--- src/rtl/digit_clock_if.sv ---
// Key inputs and display-path outputs of the time-of-day controller.
// The master side drives the keys; the slave side is the controller.
interface digit_clock_if;
  logic       key_mode;
  logic       key_run;
  logic       key_inc;
  logic [3:0] cout1;
  logic [3:0] cout2;
  logic [3:0] cout3;
  logic [3:0] cout4;
  logic [3:0] cout5;
  logic [3:0] cout6;
  logic [5:0] blank;
  logic       tick;
  logic [2:0] state;

  modport master (
    output key_mode, key_run, key_inc,
    input  cout1, cout2, cout3, cout4, cout5, cout6, blank, tick, state
  );

  modport slave (
    input  key_mode, key_run, key_inc,
    output cout1, cout2, cout3, cout4, cout5, cout6, blank, tick, state
  );
endinterface

--- src/rtl/digit_clock_ctrl.sv ---
// HH:MM:SS BCD time-of-day counter with run/pause/set modes, 1 Hz prescaler
// and a blink mask for the field being set.
module digit_clock_ctrl #(
  parameter int TICK_DIV = 50000000
) (
  input  logic         clk,
  input  logic         rst,
  digit_clock_if.slave bus
);
  localparam int PW = (TICK_DIV > 1) ? $clog2(TICK_DIV) : 1;
  localparam logic [PW-1:0] P_LAST = PW'(TICK_DIV - 1);
  localparam logic [PW-1:0] P_HALF = PW'(TICK_DIV / 2);

  typedef enum logic [2:0] {
    RUN = 3'd0, PAUSE = 3'd1, SET_HOUR = 3'd2, SET_MIN = 3'd3, SET_SEC = 3'd4
  } mode_e;

  mode_e         state_q, state_d;
  logic [PW-1:0] presc_q, presc_d, presc_nxt;
  logic [3:0]    s1_q, s10_q, m1_q, m10_q, h1_q, h10_q;
  logic [3:0]    s1_d, s10_d, m1_d, m10_d, h1_d, h10_d;
  logic          kmode_q, krun_q, kinc_q;
  logic          tick_q, tick_d;
  logic [5:0]    blank_q, blank_d;
  logic          p_mode, p_run, p_inc, wrap, adv, half;

  // Two-digit BCD increment, 59 -> 00
  function automatic logic [7:0] inc60(input logic [3:0] t, input logic [3:0] o);
    if (o == 4'd9) inc60 = {(t == 4'd5) ? 4'd0 : t + 4'd1, 4'd0};
    else           inc60 = {t, o + 4'd1};
  endfunction

  // Two-digit BCD increment, 23 -> 00
  function automatic logic [7:0] inc24(input logic [3:0] t, input logic [3:0] o);
    if (t == 4'd2 && o == 4'd3) inc24 = 8'h00;
    else if (o == 4'd9)         inc24 = {t + 4'd1, 4'd0};
    else                        inc24 = {t, o + 4'd1};
  endfunction

  always_comb begin
    p_mode    = bus.key_mode & ~kmode_q;
    p_run     = bus.key_run & ~krun_q & ~p_mode;
    p_inc     = bus.key_inc & ~kinc_q & ~p_mode & ~p_run;
    wrap      = (presc_q == P_LAST);
    presc_nxt = wrap ? '0 : presc_q + 1'b1;
    state_d   = state_q;
    presc_d   = presc_q;
    adv       = 1'b0;
    {s10_d, s1_d} = {s10_q, s1_q};
    {m10_d, m1_d} = {m10_q, m1_q};
    {h10_d, h1_d} = {h10_q, h1_q};

    if (p_mode) begin
      case (state_q)
        SET_HOUR: begin state_d = SET_MIN;  presc_d = presc_nxt; end
        SET_MIN:  begin state_d = SET_SEC;  presc_d = presc_nxt; end
        SET_SEC:  begin state_d = RUN;      presc_d = '0;        end
        default:  begin state_d = SET_HOUR; presc_d = '0;        end
      endcase
    end else if (p_run && (state_q == RUN || state_q == PAUSE)) begin
      // Toggle leaves the prescaler untouched so a resume continues mid-second
      state_d = (state_q == RUN) ? PAUSE : RUN;
    end else if (p_inc && state_q != RUN && state_q != PAUSE) begin
      presc_d = '0;
      case (state_q)
        SET_HOUR: {h10_d, h1_d} = inc24(h10_q, h1_q);
        SET_MIN:  {m10_d, m1_d} = inc60(m10_q, m1_q);
        default:  {s10_d, s1_d} = inc60(s10_q, s1_q);
      endcase
    end else if (state_q != PAUSE) begin
      presc_d = presc_nxt;
      adv     = (state_q == RUN) && wrap;
    end

    if (adv) begin
      {s10_d, s1_d} = inc60(s10_q, s1_q);
      if ({s10_q, s1_q} == 8'h59) begin
        {m10_d, m1_d} = inc60(m10_q, m1_q);
        if ({m10_q, m1_q} == 8'h59) {h10_d, h1_d} = inc24(h10_q, h1_q);
      end
    end
    tick_d = adv;

    // Blank is built from next-state values so it lines up with the prescaler
    half    = (presc_d >= P_HALF);
    blank_d = '0;
    case (state_d)
      SET_HOUR: blank_d[5:4] = {2{half}};
      SET_MIN:  blank_d[3:2] = {2{half}};
      SET_SEC:  blank_d[1:0] = {2{half}};
      default:  blank_d      = '0;
    endcase
  end

  always_ff @(posedge clk or negedge rst) begin
    if (!rst) begin
      state_q <= RUN;
      presc_q <= '0;
      {s1_q, s10_q, m1_q, m10_q, h1_q, h10_q} <= '0;
      {kmode_q, krun_q, kinc_q} <= '0;
      tick_q  <= 1'b0;
      blank_q <= '0;
    end else begin
      state_q <= state_d;
      presc_q <= presc_d;
      {s1_q, s10_q, m1_q, m10_q, h1_q, h10_q} <= {s1_d, s10_d, m1_d, m10_d, h1_d, h10_d};
      {kmode_q, krun_q, kinc_q} <= {bus.key_mode, bus.key_run, bus.key_inc};
      tick_q  <= tick_d;
      blank_q <= blank_d;
    end
  end

  assign bus.cout1 = s1_q;
  assign bus.cout2 = s10_q;
  assign bus.cout3 = m1_q;
  assign bus.cout4 = m10_q;
  assign bus.cout5 = h1_q;
  assign bus.cout6 = h10_q;
  assign bus.blank = blank_q;
  assign bus.tick  = tick_q;
  assign bus.state = state_q;
endmodule

--- src/flat_wrapper.sv ---
// flat-port wrapper written by rule: the top's interface ports become plain ports
module digit_clock_ctrl_flat 
#(
  parameter int TICK_DIV = 50000000
)
  (clk, rst, bus_key_mode, bus_key_run, bus_key_inc, bus_cout1, bus_cout2, bus_cout3, bus_cout4, bus_cout5, bus_cout6, bus_blank, bus_tick, bus_state);
  digit_clock_if bus_i ();
  input  logic clk;
  input  logic rst;
  input wire logic [$bits(bus_i.key_mode)-1:0] bus_key_mode;
  input wire logic [$bits(bus_i.key_run)-1:0] bus_key_run;
  input wire logic [$bits(bus_i.key_inc)-1:0] bus_key_inc;
  output wire logic [$bits(bus_i.cout1)-1:0] bus_cout1;
  output wire logic [$bits(bus_i.cout2)-1:0] bus_cout2;
  output wire logic [$bits(bus_i.cout3)-1:0] bus_cout3;
  output wire logic [$bits(bus_i.cout4)-1:0] bus_cout4;
  output wire logic [$bits(bus_i.cout5)-1:0] bus_cout5;
  output wire logic [$bits(bus_i.cout6)-1:0] bus_cout6;
  output wire logic [$bits(bus_i.blank)-1:0] bus_blank;
  output wire logic [$bits(bus_i.tick)-1:0] bus_tick;
  output wire logic [$bits(bus_i.state)-1:0] bus_state;
  assign bus_i.key_mode = bus_key_mode;
  assign bus_i.key_run = bus_key_run;
  assign bus_i.key_inc = bus_key_inc;
  assign bus_cout1 = bus_i.cout1;
  assign bus_cout2 = bus_i.cout2;
  assign bus_cout3 = bus_i.cout3;
  assign bus_cout4 = bus_i.cout4;
  assign bus_cout5 = bus_i.cout5;
  assign bus_cout6 = bus_i.cout6;
  assign bus_blank = bus_i.blank;
  assign bus_tick = bus_i.tick;
  assign bus_state = bus_i.state;
  digit_clock_ctrl #(.TICK_DIV(TICK_DIV)) u_core (.clk(clk), .rst(rst), .bus(bus_i));
endmodule
--- config.mk ---
export PLATFORM = asap7
export DESIGN_NAME = digit_clock_ctrl_flat
export DESIGN_NICKNAME = d
export VERILOG_FILES = /design/src/rtl/digit_clock_if.sv /design/src/rtl/digit_clock_ctrl.sv /design/src/flat_wrapper.sv
export SDC_FILE = /design/constraint.sdc
export NUM_CORES = 1
export LEC_CHECK = 0
export ABC_CLOCK_PERIOD_IN_PS = 430
export BUFFER_PORTS_ARGS = -buffer_cell BUFx3_ASAP7_75t_R
export CAP_MARGIN = 20
export CORE_MARGIN = 1
export CORE_UTILIZATION = 30
export CORNER = BC
export CTS_BUF_LIST = BUFx4_ASAP7_75t_R BUFx8_ASAP7_75t_R
export DETAILED_ROUTE_END_ITERATION = 7
export GPL_ROUTABILITY_DRIVEN = 0
export MAX_ROUTING_LAYER = M5
export PLACE_DENSITY = 0.5
export SETUP_SLACK_MARGIN = 40.0
export SLEW_MARGIN = 20
export SYNTH_ARGS = -nofsm -noshare
export SYNTH_HDL_FRONTEND = slang
export SYNTH_SLANG_ARGS = --single-unit
--- constraint.sdc ---
# times in ps, capacitances in fF
create_clock -name clk -period 430 [get_ports clk]
set_input_delay 86 -clock clk [delete_from_list [all_inputs] [get_ports clk]]
set_output_delay 86 -clock clk [all_outputs]
set_load 10 [all_outputs]
==> reports/qor.csv <==
metric,value,unit
fmax,2.81,GHz
Via Count,3910,
die width,15.5,µm
Die Span Y,15.5,µm
Max Slew Vio Count,0,
main flop type after synthesis,DFFASRHQNx1,
worst reg2reg setup slack,75,ps
"Reg clk slew, reported paths",15,ps
reg2reg end,u_core.bus.cout6[3]$_DFF_PN0_,
CTS root buf,BUFx4,
sw frac,47.0,%
Worst VDD drop,2660,µV
Crit Path Category,flip-flop to flip-flop,
core box area,177,µm²
type of origin of the critical path,flip-flop,
Worst path slowest cell,DFFASRHQNx1,
RSZ-0062 raised after global routing,false,
clock skew,3.44,ps
# hold bufs at CTS,0,
nets,490,
Area growth syn-to-layout,16.9,%
Setup TNS Final,0,ps
CP required,463,ps
Clock Sinks,60,
PD cells,13800,mW/mm²
vias per cell,6.66,
post-CTS resize count,0,
IO Port Bufs,38,
worst-path cell chain,OR4x2 > OR3x1 > OR5x1 > OR3x2 > OA21x2 > OR2x6 > OR4x2 > OR2x2 > OR3x2 > XNOR2x1,
Int Pwr,0.000465,W
crit-path max FO,8,
DR pass1 iterations,4,
clock latency on the worst-skew pair,47,ps
Routed M3 length,510,µm
status,"finished, final reports clean",
ys async rst share,100,%
number of global-route vias before repair,3488,
"area leader, netlist",DFFASRHQNx1,
Max clock buf depth,2,
pre-CTS setup slack,67.2,ps
top cell type's share of synthesized area,41.9,%
largest net degree at the start of global routing,61,
fin crit period,355,ps
register share of total power,31.9,%
postcts setup bufs,0,
GRT Total Usage,7.47,%
M2 WL,504,µm
Seq cells post-synth,60,
crit-path max cell delay,62,ps
Area contributors post-synth,"DFFASRHQNx1 42%, AO21x1 5.2%, OA21x2 4.5%, INVx1 4.1%, OR3x1 3.5%",
worst reg2reg startpoint,u_core.presc_q[0]$_DFF_PN0_,
number of cells on the critical path,10,
M4 wire len,56,µm
Final Hold Fails,0,
Detail Route Antenna Nets,0,
Std-Cell Rows,49,
# setup viols final,0,
diodes inserted,0,
starting DRC count in detailed routing,115,
Worst Hold Launch,bus_key_inc,
DRC,0,
relative slew slack,49.6,%
crit share post-route,82.6,%
switching pwr,0.000413,W
Yosys cell types,37,
Post-synth top cells,"60 x DFFASRHQNx1, 51 x INVx1, 32 x AO21x1, 24 x OA21x2, 22 x OR3x1",
post-synthesis sequential area ratio,41.9,%
routed wire length per instance,1.90,µm
Gate power share,50.6,%
top routing layer in use,M5,
worst-margin pin slew,161,ps
Post-Syn Area,54.3,µm²
Bufs and invs on worst path,0,
global-route wire length before repair,1.78,mm
DPL Wire Length,806,µm
grt ovf,0,
Worst R2R Path Depth,10,
crit path DAT,388,ps
fillers,854,
Critical Path Sink,u_core.bus.cout6[3]$_DFF_PN0_,
cells after synthesis,392,
Syn Area/Cell,0.138,µm²
P_leak,33.2,nW
yosys warns,1,
Hold/Removal Path Class,input port to flip-flop,
FF+latch area,22.7,µm²
area of the multi-input gates,27.9,µm²
H-Tree Level Count,3,
I/O pins,39,
CP endpoint kind,flip-flop,
Worst Setup SP,u_core.presc_q[0]$_DFF_PN0_,
die area,239,µm²
setup ws final,74.7,ps
clock power share,17.6,%
TritonCTS clock tree,built,
share of layout cells above drive strength 1,29.9,%
cts bufs inserted,9,
Routed WL,1.12,mm
maxcap violations,0,
Top delay family on crit path,simple AND/OR/NAND/NOR gates,
Starting Density,30.6,%
"count leader, synth",DFFASRHQNx1,
-- cells by family (layout without fill, tap and decap cells) --
kind of cell | Yosys count | in the layout | share of synthesized area [%]
buf+inv | 69 | 107 | 6.63
flops | 60 | 60 | 41.9
other cells | 1 | 60 | 0.0806
xor+xnor | 13 | 13 | 3.87
compound gates | 100 | 100 | 21.2
simple gates | 149 | 149 | 26.3
-- state kept, by name (all words and copies together) (netlist names) --
signal,flops
u_core.bus.blank,3
u_core.bus.tick,1
u_core.bus.state,3
u_core.bus.cout3,4
u_core.bus.cout2,4
u_core.presc_q,26
u_core.kinc_q,1
u_core.bus.cout1,4
u_core.kmode_q,1
u_core.bus.cout4,4
u_core.krun_q,1
u_core.bus.cout6,4
u_core.bus.cout5,4
-- per-stage QoR --
stage	utilization [%]	cell area [µm²]	total power (W)	hold slack, ps	instances
floorplan	-	56.9	0.000655	37.2	451
global placement	34.9	61.9	0.000728	38.6	572
detailed placement	34.9	61.9	0.000729	38.6	572
CTS	35.8	63.4	0.000884	35.8	587
global route	35.8	63.4	0.000910	34.0	587
finish	35.8	63.4	0.000878	38.2	587
-- layout by cell type (no fill, tap or decap), types with 15 or more instances in the layout --
cell type    instances
BUFx3               39
OA21x2              24
AO21x1              32
OR4x1               15
TIEHIx1             60
AND3x1              18
NAND2x1             21
DFFASRHQNx1         60
OR3x1               22
AND2x2              15
INVx1               51
-- layer usage --
| layer | global-route usage, % | up-vias |
|---|---|---|
| M4 | 1.52 | 40 |
| M1 | - | 1496 |
| M2 | 14.3 | 2221 |
| M5 | 2.36 | 0 |
| M7 | - | - |
| M6 | - | 0 |
| M3 | 10.1 | 153 |
-- power groups by stage --
| stage | Clock [W] | Sequential (W) | Combinational, W |
|---|---|---|---|
| 2_1_floorplan | 0 | 0.000267 | 0.000388 |
| 3_3_place_gp | 0 | 0.000284 | 0.000444 |
| 3_5_place_dp | 0 | 0.000284 | 0.000445 |
| 4_1_cts | 0.000159 | 0.000280 | 0.000445 |
| 5_1_grt | 0.000166 | 0.000284 | 0.000460 |
| 6_report | 0.000154 | 0.000280 | 0.000444 |
-- worst min path at each step --
stage | endpoint | slack (ps) | depth (start not counted)
2_1_floorplan | u_core.bus.cout3[3]$_DFF_PN0_ | 37 | 1
3_3_place_gp | u_core.bus.cout3[3]$_DFF_PN0_ | 39 | 1
3_5_place_dp | u_core.bus.cout3[3]$_DFF_PN0_ | 39 | 1
4_1_cts | u_core.kinc_q$_DFF_PN0_ | 36 | 1
5_1_grt | u_core.kinc_q$_DFF_PN0_ | 34 | 1
6_report | u_core.kinc_q$_DFF_PN0_ | 38 | 1
-- layout make-up --
cell class / instances / share of cell area (%)
flip-flops and latches: 60 / 35.9
repair buffers: 39 / 5.38
inverters: 53 / 3.70
clock buffers: 11 / 2.00
tie cells: 60 / 4.14
clock inverters: 4 / 0.460
well taps: 98 / 4.50
multi-input cells: 262 / 44.0
Note: power is estimated with default switching activity, not from simulation.
